## src/rtl/store_narrower.sv

```systemverilog
// Narrows a register value to word/halfword/byte and writes it to a word-only RAM.
// Sub-word stores perform a read-modify-write; Busy stalls the MEM stage meanwhile.
module store_narrower #(
    parameter int ADDR_W = 32
) (
    input  logic              Clk,
    input  logic              Reset,
    input  logic              Start,
    input  logic [1:0]        StoreType,
    input  logic [ADDR_W-1:0] Address,
    input  logic [31:0]       StoreData,
    output logic [ADDR_W-1:0] MemAddr,
    output logic              MemRead,
    input  logic [31:0]       MemRData,
    output logic              MemWrite,
    output logic [31:0]       MemWData,
    output logic              Busy,
    output logic              Done,
    output logic              AlignError
);

    localparam logic [1:0] ST_WORD = 2'b00;
    localparam logic [1:0] ST_HALF = 2'b01;
    localparam logic [1:0] ST_BYTE = 2'b10;

    typedef enum logic [2:0] {
        S_IDLE,
        S_READ,
        S_MERGE,
        S_WRITE,
        S_ERR
    } state_t;

    state_t            state_q;
    logic [1:0]        type_q;
    logic [1:0]        off_q;
    logic [15:0]       sdata_q;
    logic [ADDR_W-1:0] maddr_q;
    logic              mread_q;
    logic              mwrite_q;
    logic [31:0]       wdata_q;
    logic              done_q;
    logic              aerr_q;

    // Little-endian lane insert of the low byte/halfword into the word read back.
    function automatic logic [31:0] merge_word(input logic [1:0]  st,
                                               input logic [1:0]  off,
                                               input logic [31:0] rd,
                                               input logic [15:0] sd);
        logic [31:0] w;
        w = rd;
        if (st == ST_HALF) begin
            if (off[1]) w[31:16] = sd;
            else        w[15:0]  = sd;
        end else begin
            case (off)
                2'd0:    w[7:0]   = sd[7:0];
                2'd1:    w[15:8]  = sd[7:0];
                2'd2:    w[23:16] = sd[7:0];
                default: w[31:24] = sd[7:0];
            endcase
        end
        return w;
    endfunction

    function automatic logic is_misaligned(input logic [1:0] st, input logic [1:0] off);
        return (st == 2'b11) ||
               (st == ST_HALF && off[0]) ||
               (st == ST_WORD && off != 2'b00);
    endfunction

    always_ff @(posedge Clk) begin
        if (Reset) begin
            state_q  <= S_IDLE;
            type_q   <= '0;
            off_q    <= '0;
            sdata_q  <= '0;
            maddr_q  <= '0;
            mread_q  <= 1'b0;
            mwrite_q <= 1'b0;
            wdata_q  <= '0;
            done_q   <= 1'b0;
            aerr_q   <= 1'b0;
        end else begin
            case (state_q)
                S_IDLE: begin
                    if (Start) begin
                        type_q  <= StoreType;
                        off_q   <= Address[1:0];
                        sdata_q <= StoreData[15:0];
                        maddr_q <= {Address[ADDR_W-1:2], 2'b00};
                        if (is_misaligned(StoreType, Address[1:0])) begin
                            state_q <= S_ERR;
                            done_q  <= 1'b1;
                            aerr_q  <= 1'b1;
                        end else if (StoreType == ST_WORD) begin
                            state_q  <= S_WRITE;
                            mwrite_q <= 1'b1;
                            wdata_q  <= StoreData;
                            done_q   <= 1'b1;
                        end else begin
                            state_q <= S_READ;
                            mread_q <= 1'b1;
                        end
                    end
                end
                S_READ: begin
                    state_q <= S_MERGE;
                    mread_q <= 1'b0;
                end
                // RAM data for the strobe issued in READ arrives during MERGE.
                S_MERGE: begin
                    state_q  <= S_WRITE;
                    mwrite_q <= 1'b1;
                    wdata_q  <= merge_word(type_q, off_q, MemRData, sdata_q);
                    done_q   <= 1'b1;
                end
                default: begin
                    state_q  <= S_IDLE;
                    maddr_q  <= '0;
                    mread_q  <= 1'b0;
                    mwrite_q <= 1'b0;
                    wdata_q  <= '0;
                    done_q   <= 1'b0;
                    aerr_q   <= 1'b0;
                end
            endcase
        end
    end

    assign MemAddr    = maddr_q;
    assign MemRead    = mread_q;
    assign MemWrite   = mwrite_q;
    assign MemWData   = wdata_q;
    assign Busy       = (state_q != S_IDLE);
    assign Done       = done_q;
    assign AlignError = aerr_q;

    // ST_BYTE is the implicit else-branch of merge_word; keep it referenced.
    logic unused_ok;
    assign unused_ok = (ST_BYTE == 2'b10);

endmodule

```

## config.mk

```make
export PLATFORM = ihp-sg13g2
export DESIGN_NAME = store_narrower
export DESIGN_NICKNAME = d
export VERILOG_FILES = /design/src/rtl/store_narrower.sv
export SDC_FILE = /design/constraint.sdc
export NUM_CORES = 1
export LEC_CHECK = 0
export BUFFER_PORTS_ARGS = -buffer_cell sg13g2_buf_2
export CORE_MARGIN = 20
export CORE_UTILIZATION = 25
export DETAILED_ROUTE_END_ITERATION = 8
export GPL_TIMING_DRIVEN = 0
export SLEW_MARGIN = 5
export SYNTH_ARGS = -nofsm -noshare
export SYNTH_HDL_FRONTEND = slang
export SYNTH_SLANG_ARGS = --single-unit
export TNS_END_PERCENT = 30
```

## constraint.sdc

```tcl
create_clock -name Clk -period 1.3 [get_ports Clk]
set_clock_uncertainty 0.15 [all_clocks]
set_input_delay 0 -clock Clk [delete_from_list [all_inputs] [get_ports Clk]]
set_output_delay 0 -clock Clk [all_outputs]
set_load 0.005 [all_outputs]
```

==> metrics.md, run 1 <==
| Metric | Value |
|---|---|
| Status | complete, but fails checks |
| Failing checks | hold timing, fanout limit, setup timing |
| GRT Metal3 Usage | 0.124 |
| Residual DRC | 0 |
| Final Hold Vio Count | 1 |
| Switching Fraction | 0.213 |
| Insertion delay to the later sink of the worst-skew pair | 0.30 ns |
| Critical Path End Type | flop |
| DRT Pass-1 Iters | 5 |
| CTS tree | done |
| Clk buf depth | 2 |
| Clock power frac | 0.311 |
| Synth top area share | 0.497 |
| Crit-path max FO | 8 |
| Metal2 Use GR | 0.190 |
| P_sw | 1.92 mW |
| Gpl congestion | 0.574 |
| R2R Setup Slk | -0.05 ns |
| Hold path depth | 4 |
| Max Freq | 738 MHz |
| Starting DRC count in detailed routing | 377 |
| Slew Viols, Final | 0 |
| Clk sinks | 89 |
| Initial antenna violation count | 0 |
| Post-DR vias/cell | 5.59 |
| Final setup TNS | -0.0675 ns |
| First-pass GRT wire length | ~44000 um |
| Syn Std Cell Area | a little under 9000 um2 |
| Synth warnings | 1 |
| # diodes | 0 |
| Type of origin of the critical path | flop |
| Mapped Cells | 540 |
| VDD IR max | 7.40 mV |
| Max Cap Viol | 0 |
| Hold crit path type | in2reg |
| Internal power | 7.06 mW |
| RSZ-0062 raised after global routing | true |
| Io pins | 170 |
| Synth-to-Final Area Change | 72.7% |
| Gate power share | 0.223 |
| Buffers on Ports | 165 |
| Worst-path clk slew | 0.03 ns |
| Sequential fraction of the synthesis area | 0.497 |
| Fill cell count | 1989 |
| Worst Path Arrival | 1.38 ns |
| Global-route Metal4 utilization | 0.00239 |
| WHS | -0.000320 ns |
| Grt total ovfl | 0 |
| Area of the multi-input gates | between 3000 and 4000 um2 |
| Initial core utilization | 0.259 |
| Clock Tree Root | buf_8 |
| Synth cell types | 30 |
| Share of layout cells above drive strength 1 | 0.297 |
| Worst Hold End | MemRead |
| Flop and latch count out of synthesis | 89 |
| Pins over their fanout limit | 1 |
| Slew headroom | 0.902 |
| Pwr dens | 593 nW/um2 |
| Flop pwr share | 0.466 |
| # rows | 48 |
| Vias post-DR | 5627 |
| Final wirelength | 30900 um |
| Reg2Reg Depth | 7 |
| Largest net degree at the start of global routing | 17 |
| Core region area | about 34000 um2 |
| Yosys top cell by area | dfrbpq_1 |
| Post-DP HPWL | 22100 um |
| Most Used Layer, Global Route | Metal2 |
| GRT Total Usage | 0.0771 |
| Sequential Area | 4370 um2 |
| Vias in the first global route | 5771 |
| Post-synthesis average cell area | 16.2 um2 |
| Final Net Count | 1102 |
| Worst r2r src | type_q[0] |
| DRT antenna net count | 0 |
| Min-delay src | Start |
| Setup Crit Path Kind | reg2reg |
| Htree depth | 4 |
| FF-to-FF End | MemWData[19] |
| Final period utilization | 1.04 |
| Die Width | 227 um |
| Static leakage | 1320 nW |
| Die height | 227 um |
| Final worst slack | -0.0546 ns |
| Pre-CTS setup slack | -0.447 ns |
| Die Area | 51600 um2 |
| DR WL/cell | between 30 and 40 um |
| # Taps | 0 |
| CTS Buf Count | 17 |
| Slew @ Worst Pin | 0.245 ns |
| Area contributors post-synth | dfrbpq_1 (50%), a21oi_1 (10%), nand2_1 (6.4%) |
| Post-layout min period | 1.35 ns |
| CP Data Required Time | 1.33 ns |
| Final setup viols | 2 |
[cell usage after synthesis (all sizes together)]
library cell and count:
a21oi 99, dfrbpq 89, nand2 78, buf 56, a221oi 32, nand3 30, nor2 29, mux2 25
nor3 25, nor2b 15, inv 13, o21ai 13, nand2b 11, a22oi 8, and3 7, and2 3
nor4 3, a21o 1, or2 1, tiehi 1, tielo 1
[state kept, by name, summed over array words and instances (netlist names)]
name        count
MemAddr        30
state_q         3
type_q          2
MemWrite        1
MemRead         1
Done            1
sdata_q        16
MemWData       32
AlignError      1
off_q           2
[cells by family (layout without fill, tap and decap cells)]
kind of cell / after synthesis / in the layout / synth area share
muxes: 25 / 25 / 0.0518
and+or+nand+nor: 202 / 202 / 0.194
AOI/OAI and AO/OA: 153 / 153 / 0.181
buffers and inverters: 69 / 446 / 0.0739
other: 2 / 91 / 0.00166
DFF: 89 / 89 / 0.497
[how the worst max path moves through the flow]
stage	start	end	slack [ns]	depth (start not counted)
final	type_q[0]	MemWData[19]	-0.05	7
after floorplan	type_q[1]	MemWData[6]	0.13	7
after global placement	type_q[1]	MemWData[7]	-0.02	7
after global routing	type_q[0]	MemWData[19]	-0.13	7
after CTS	state_q[0]	MemWData[12]	-0.003	8
after detailed placement	state_q[2]	MemWData[12]	-0.45	8
[cell type report]
type                            instances  share of cell area
Timing Repair Buffer                  355               0.302
Sequential cell                        89               0.289
Tie cell                               91              0.0436
Multi-Input combinational cell        380               0.256
Inverter                               13             0.00551
Clock buffer                           17              0.0495
Buffer                                 54              0.0525
Clock inverter                          7             0.00252
[placed cells by master, fill, tap and decap left out, drive strengths merged]
cell type	netlist	layout
a21o	1	1
a21oi	99	99
a221oi	32	32
a22oi	8	8
and2	3	3
and3	7	7
buf	56	309
dfrbpq	89	89
dlygate4sd2	0	3
dlygate4sd3	0	114
inv	13	20
mux2	25	25
nand2	78	78
nand2b	11	11
nand3	30	30
nor2	29	29
nor2b	15	15
nor3	25	25
nor4	3	3
o21ai	13	13
or2	1	1
tiehi	1	89
tielo	1	2
[per-layer routing]
| layer | share of wire | vias up | routed length (um) |
|---|---|---|---|
| Metal3 | 0.44 | 176 | 13700 |
| Metal4 | 0.042 | 10 | 1300 |
| Metal5 | 0.0014 | - | 44 |
| Metal2 | 0.51 | 2619 | 15800 |
| Metal1 | - | 2822 | - |
[stage by stage]
stage / instance area, um2 / cells / util / total power [mW]
floorplan: 9410 / 629 / - / 4.86
global placement: 10900 / 794 / 0.322 / 5.39
detailed placement: 11200 / 838 / 0.331 / 5.49
CTS: 14400 / 991 / 0.424 / 8.70
global route: 15100 / 1006 / 0.447 / 9.29
finish: 15100 / 1006 / 0.447 / 8.97
[what timing repair did]
action	4_1_cts	5_1_grt
endpoints found under the setup margin	83	83
setup buffers	18	11
pin swaps	16	52
resized for setup	76	87
hold buffers	113	4
endpoints found under the hold margin	89	4
[power by group through the flow]
stage / sequential, mW / combinational, mW / clock (mW)
finish: 4.18 / 2.00 / 2.79
global route: 4.20 / 2.14 / 2.95
CTS: 4.17 / 1.69 / 2.83
detailed placement: 4.21 / 1.29 / 0
global placement: 4.20 / 1.19 / 0
floorplan: 4.18 / 0.685 / 0
[worst max-delay path, stage by stage, from the launching register on]
cell and delay [ns]:
dfrbpq_2 0.18, nor2b_2 0.10, buf_8 0.08, o21ai_1 0.10
buf_4 0.15, mux2_1 0.17, a221oi_1 0.21, nor3_2 0.09
(Power assumes the default switching activity.)
==> run 2: changes to the inputs <==
--- a/config.mk
+++ b/config.mk
@@ -8,7 +8,8 @@
 export BUFFER_PORTS_ARGS = -buffer_cell sg13g2_buf_2
 export CORE_MARGIN = 20
-export CORE_UTILIZATION = 25
+export CORE_UTILIZATION = 52
 export DETAILED_ROUTE_END_ITERATION = 8
 export GPL_TIMING_DRIVEN = 0
+export PLACE_DENSITY = 0.82
 export SLEW_MARGIN = 5
 export SYNTH_ARGS = -nofsm -noshare
==> constraint.sdc (replaced) <==
create_clock -name Clk -period 1.3 [get_ports Clk]
set_clock_uncertainty 0.15 [all_clocks]
set_input_delay 0.065 -clock Clk [delete_from_list [all_inputs] [get_ports Clk]]
set_output_delay 0.065 -clock Clk [all_outputs]
set_load 0.005 [all_outputs]
==> metrics.md, run 2 (synthesis gave the netlist of run 1 again) <==
| Metric | Value |
|---|---|
| Post-DR vias/cell | 6.90 (+23%) |
| DR WL/cell | 37.9 um (+23%) |
| Max reg flops | 32 (unchanged) |
| Cell Chain, Critical Path | buf_1 -> nor3_2 -> buf_2 -> buf_8 -> buf_1 -> nand2_2 -> buf_2 -> buf_4 -> nand2_1 -> a21oi_1 |
| Largest net degree at the start of global routing | 17 (unchanged) |
| Synth-to-Final Area Change | 66.8% |
| Flop pwr share | 0.522 (+0.056) |
| Final setup TNS | -4.45 ns (-4.39 ns) |
| # diodes | 0 (unchanged) |
| Final wirelength | 37900 um (+23%) |
| P_sw | 1.96 mW (+2.3%) |
| Clk buf depth | 2 (unchanged) |
| Crit. Startpoint | state_q[1] |
| Final period utilization | 1.12 (+0.0761) |
| Total Power | 8.06 mW (-10%) |
| Clock Tree Root | buf_4 |
| Most common cell after layout, fill and taps aside | buf_2 |
| Max Freq | 688 MHz (-6.8%) |
| Max Cap Viol | 0 (unchanged) |
| Internal power | 6.10 mW (-13%) |
| Switching Fraction | 0.243 (+0.0294) |
| Post-DP HPWL | 19900 um (-10%) |
| Grt total ovfl | 0 (unchanged) |
| Gpl congestion | 0.575 (+0.16%) |
| Htree depth | 4 (unchanged) |
| Share of layout cells above drive strength 1 | 0.305 (+0.00778) |
| Clock power frac | 0.219 (-0.092) |
| Pins over their fanout limit | 1 (unchanged) |
| VDD IR max | 10.4 mV (+40%) |
| Starting DRC count in detailed routing | 834 (+120%) |
| GRT Total Usage | 0.150 (+0.0727) |
| Initial antenna violation count | 0 (unchanged) |
| DR WL Metal3 | 13900 um (+1.1%) |
| Buffers on Ports | 165 (unchanged) |
| Initial core utilization | 0.542 (+0.283) |
| Final Hold Vio Count | 0 (-1) |
| CTS Buf Count | 17 (unchanged) |
| Top cell family by delay on the critical path | buffers and inverters |
| Insertion delay to the later sink of the worst-skew pair | 0.35 ns (+0.05 ns) |
| Slew Viols, Final | 0 (unchanged) |
| Final setup viols | 62 (+60) |
| First-pass GRT wire length | 47300 um (+8.5%) |
| Core region area | 16200 um2 (-52%) |
| WL Metal4 | 6600 um (+410%) |
| Io pins | 170 (unchanged) |
| RSZ-0062 raised after global routing | true |
| Worst r2r src | state_q[1] |
| Largest stage delay, worst path | 0.20 ns (about the same) |
| Critical Path End Type | flop |
| Slew @ Worst Pin | 0.233 ns (-0.0117 ns) |
| Die Width | 170 um (-25%) |
| Worst Path Buf+Inv | 6 (+4) |
| Final worst slack | -0.154 ns (-0.0989 ns) |
| CP Data Required Time | 1.37 ns (+0.04 ns) |
| # rows | 33 (-31%) |
| Worst Path Arrival | 1.52 ns (+0.14 ns) |
| Min-delay src | StoreType[0] |
| Worst-path clk slew | 0.04 ns (about the same) |
| DRT Pass-1 Iters | 5 (unchanged) |
| Pwr dens | 551 nW/um2 (-7.0%) |
| Type of origin of the critical path | flop |
| Slew headroom | 0.907 (+0.00468) |
| # Taps | 0 (unchanged) |
| CP max-delay cell | dfrbpq_2 |
| Die Area | 28800 um2 (-44%) |
| Vias in the first global route | 6146 (+6.5%) |
| Gate power share | 0.260 (+0.037) |
| Static leakage | 271 nW (-79%) |
| Failing checks | fanout limit, setup timing |
| Crit-path max FO | 8 (unchanged) |
| Setup Crit Path Kind | reg2reg |
| Die height | 170 um (-25%) |
| Vias post-DR | 6898 (+23%) |
| Residual DRC | 0 (unchanged) |
| WHS | 0.0746 ns (+0.0749 ns) |
| Post-layout min period | 1.45 ns (+0.0989 ns) |
| Hold crit path type | in2reg |
| Final Net Count | 1096 (-0.54%) |
| CTS tree | done |
| Status | complete, but fails checks |
| Clk sinks | 89 (unchanged) |
| DRT antenna net count | 0 (unchanged) |
| Commonest non-fill, non-tap cells in the layout | buf_2 (194), dlygate4sd3_1 (102), tiehi (89), a21oi_1 (86), dfrbpq_1 (83) |
| Metal2 WL | 17100 um (+8.4%) |
## run 2: worst min-delay path, delay by kind of cell
family                 cells  cell delay (ns)
AO/OA/AOI/OAI              1             0.14
AND/OR/NAND/NOR            3             0.18
buffers and inverters      2             0.15
## run 2: cell type report
cell class | count | area, um2
timing repair buffer | 349 | 4400
clock buffer | 17 | 392
buffer | 54 | 791
tie | 91 | 660
clock inverter | 7 | 38.1
multi-input combinational | 380 | 3880
inverter | 13 | 83.5
fill | 408 | 1550
sequential | 89 | 4370
## run 2: final timing paths
kind	end	slack (ns)	cells past startpoint
worst max-delay path	sdata_q[8]	-0.15	10
worst min-delay path	MemWData[31]	0.07	6
worst max register to register	sdata_q[8]	-0.15	10
worst min register to register	MemAddr[2]	0.15	2
## run 2: power groups by stage
stage	Sequential [mW]	Clock, mW	Combinational, mW
floorplan	4.18	0	0.685
global placement	4.19	0	1.13
detailed placement	4.21	0	1.25
CTS	4.17	1.69	1.68
global route	4.21	1.84	2.19
finish	4.21	1.76	2.09
## run 2: repair_timing
action / in CTS / in global routing
endpoints found under the setup margin: 83 / 84
setup buffers: 18 / 20
resized for setup: 88 / 85
cloned: 0 / 0
hold buffers: 104 / 0
hold endpoints to repair: 89 / 0
pin swaps: 25 / 55
## run 2: metrics by stage
stage | cell area, um2 | util | setup WS, ns | instances
final | 14600 | 0.904 | -0.154 | 1000
after global routing | 14600 | 0.904 | -0.182 | 1000
after CTS | 14000 | 0.863 | -0.0438 | 983
after detailed placement | 11200 | 0.695 | -0.347 | 838
after global placement | 10900 | 0.675 | -0.0194 | 794
after floorplan | 9410 | - | 0.125 | 629
## run 2: layer usage
layer   up-vias  GRT usage  part of all wire
Metal1     2806          -                 -
Metal5        -          0            0.0074
Metal4       59     0.0373              0.17
Metal3      791      0.192              0.37
Metal2     3242      0.401              0.45
==> run 3: changes to the inputs <==
CELL_PAD_IN_SITES_DETAIL_PLACEMENT = 1   (was not set)
CELL_PAD_IN_SITES_GLOBAL_PLACEMENT = 1   (was not set)
CORE_UTILIZATION = 40   (was 52)
PLACE_DENSITY = not set   (was 0.82)
PLACE_DENSITY_LB_ADDON = 0.1   (was not set)
clock period = 1.4 ns   (was 1.3 ns; I/O delays follow)
==> metrics.md, run 3 (synthesis gave the netlist of run 1 again) <==
| Metric | Value |
|---|---|
| Clk buf depth | 2 (unchanged) |
| Slew @ Worst Pin | 0.224 ns (-0.00892 ns) |
| Total Power | 8.01 mW (-0.62%) |
| Pwr dens | 563 nW/um2 (+2.2%) |
| Vias post-DR | 5650 (-18%) |
| Worst Path Arrival | 1.40 ns (-0.12 ns) |
| Clock power frac | 0.319 (+0.100) |
| Synth-to-Final Area Change | 62.2% |
| Largest net degree at the start of global routing | 17 (unchanged) |
| CP Data Required Time | 1.42 ns (+0.05 ns) |
| Residual DRC | 0 (unchanged) |
| DP Area | 11200 um2 (unchanged) |
| Grt total ovfl | 0 (unchanged) |
| Final period utilization | 0.989 (-0.129) |
| Insertion delay to the later sink of the worst-skew pair | 0.30 ns (-0.05 ns) |
| Most common cell after layout, fill and taps aside | buf_2 |
| Hold path depth | 5 (-1) |
| Reg2Reg Depth | 7 (-3) |
| FF-to-FF End | MemWData[19] |
| VDD IR max | 8.65 mV (-17%) |
| Failing checks | fanout limit |
| Commonest non-fill, non-tap cells in the layout | buf_2 (202), dlygate4sd3_1 (103), a21oi_1 (94), tiehi (89), dfrbpq_1 (88) |
| P_sw | 1.70 mW (-13%) |
| # diodes | 0 (unchanged) |
| Vias in the first global route | 6004 (-2.3%) |
| Min-delay src | MemRData[8] |
| Gate power share | 0.196 (-0.064) |
| Post-DP HPWL | 21800 um (+9.4%) |
| Pins over their fanout limit | 1 (unchanged) |
| First-pass GRT wire length | 45500 um (-3.8%) |
| Initial antenna violation count | 0 (unchanged) |
| Final Net Count | 1082 (-1.3%) |
| Post-route cell area | 14200 um2 (-2.7%) |
| Non-Filler Instances | 986 (-1.4%) |
| Critical Path End Type | flop |
| Starting DRC count in detailed routing | 398 (-52%) |
| DRT antenna net count | 0 (unchanged) |
| Post-DR vias/cell | 5.73 (-17%) |
| Slew headroom | 0.911 (+0.00356) |
| Core region area | 21200 um2 (+31%) |
| Area of the multi-input gates | 3790 um2 (-2.3%) |
| Post-layout min period | 1.38 ns (-0.0686 ns) |
| Htree depth | 4 (unchanged) |
| Switching Fraction | 0.212 (-0.0309) |
| # rows | 38 (+15%) |
| Final Hold Vio Count | 0 (unchanged) |
| R2R Setup Slk | 0.02 ns (+0.17 ns) |
| DR WL/cell | 31.3 um (-17%) |
| Initial core utilization | 0.413 (-0.129) |
| CTS tree | done |
| Slew Viols, Final | 0 (unchanged) |
| # Taps | 0 (unchanged) |
| Max Freq | 722 MHz (+5.0%) |
| Setup Crit Path Kind | reg2reg |
| Fill cell count | 1365 (+230%) |
| Placed insts | 838 (unchanged) |
| Worst-path clk slew | 0.03 ns (about the same) |
| Sequential Area | 4360 um2 (-0.21%) |
| Clk sinks | 89 (unchanged) |
| Die height | 188 um (+11%) |
| Status | complete, but fails checks |
| Crit-path max FO | 8 (unchanged) |
| Die Width | 188 um (+11%) |
| Io pins | 170 (unchanged) |
| CTS Buf Count | 17 (unchanged) |
| Final setup viols | 0 (-100%) |
| Clock Tree Root | buf_8 |
| Static leakage | 455 nW (+68%) |
| Hold crit path type | in2reg |
| Buffers on Ports | 165 (unchanged) |
| WHS | 0.0176 ns (-0.0570 ns) |
| Type of origin of the critical path | flop |
| Die Area | 35400 um2 (+23%) |
| Flop pwr share | 0.485 (-0.037) |
| Share of layout cells above drive strength 1 | 0.278 (-0.0271) |
| Max Cap Viol | 0 (unchanged) |
| Internal power | 6.31 mW (+3.4%) |
| Worst Hold End | MemWData[8] |
| DRT Pass-1 Iters | 4 (-1) |
| GRT Total Usage | 0.114 (-0.0360) |
| Final Util | 0.670 (-0.235) |
| Worst r2r src | type_q[0] |
| Gpl congestion | 0.587 (+2.1%) |
| RSZ-0062 raised after global routing | true |
| Final wirelength | 30800 um (-19%) |
| Max reg flops | 32 (unchanged) |
[run 3: worst max-delay path by stage]
stage                           from           end  slack (ns)  cells after the start
after floorplan            type_q[1]   MemWData[6]        0.23                      7
after global placement     type_q[1]   MemWData[5]        0.05                      7
after detailed placement  state_q[1]  MemWData[15]       -0.28                      8
after CTS                 state_q[1]  MemWData[27]       0.002                      9
after global routing       type_q[0]  MemWData[19]       -0.07                      7
final                      type_q[0]  MemWData[19]        0.02                      7
[run 3: power groups by stage]
stage          Clock (mW)  Sequential, mW  Combinational [mW]
5_1_grt              2.68            3.90                1.71
2_1_floorplan           0            3.88               0.636
3_3_place_gp            0            3.90                1.08
3_5_place_dp            0            3.91                1.19
4_1_cts              2.59            3.88                1.45
6_report             2.55            3.89                1.57
[run 3: final cells by class]
cell class                 instances  area share
sequential                        89       0.307
timing repair buffer             335       0.276
multi-input combinational        380       0.267
clock buffer                      17      0.0527
tie                               91      0.0464
buffer                            54      0.0438
inverter                          13     0.00498
clock inverter                     7     0.00268
[run 3: what timing repair did]
action                     in CTS  in global routing
pin swaps                       5                 16
setup endpoints to repair      74                 78
gates resized for setup        38                 43
hold endpoints to repair       89                  0
setup buffers                   6                 17
hold buffers                  104                  0
[run 3: per-stage QoR]
step	setup slack (ns)	TNS, ns
after floorplan	0.225	0
after global placement	0.0461	0
after detailed placement	-0.282	-12.24
after CTS	0.00201	0
after global routing	-0.0655	-0.377
final	0.0151	0
[run 3: worst max-delay path: stages, from the launching register on]
cell	delay, ns
dfrbpq_2	0.19
nor2b_2	0.09
buf_8	0.08
o21ai_1	0.12
buf_4	0.17
mux2_1	0.18
a221oi_1	0.19
nor3_1	0.09
[run 3: routing by layer]
metal | up-vias | global-route usage | wire, um
Metal3 | 186 | 0.162 | 12400
Metal2 | 2686 | 0.308 | 17100
Metal1 | 2771 | - | -
Metal5 | - | 0 | 46
Metal4 | 7 | 0.00251 | 1270
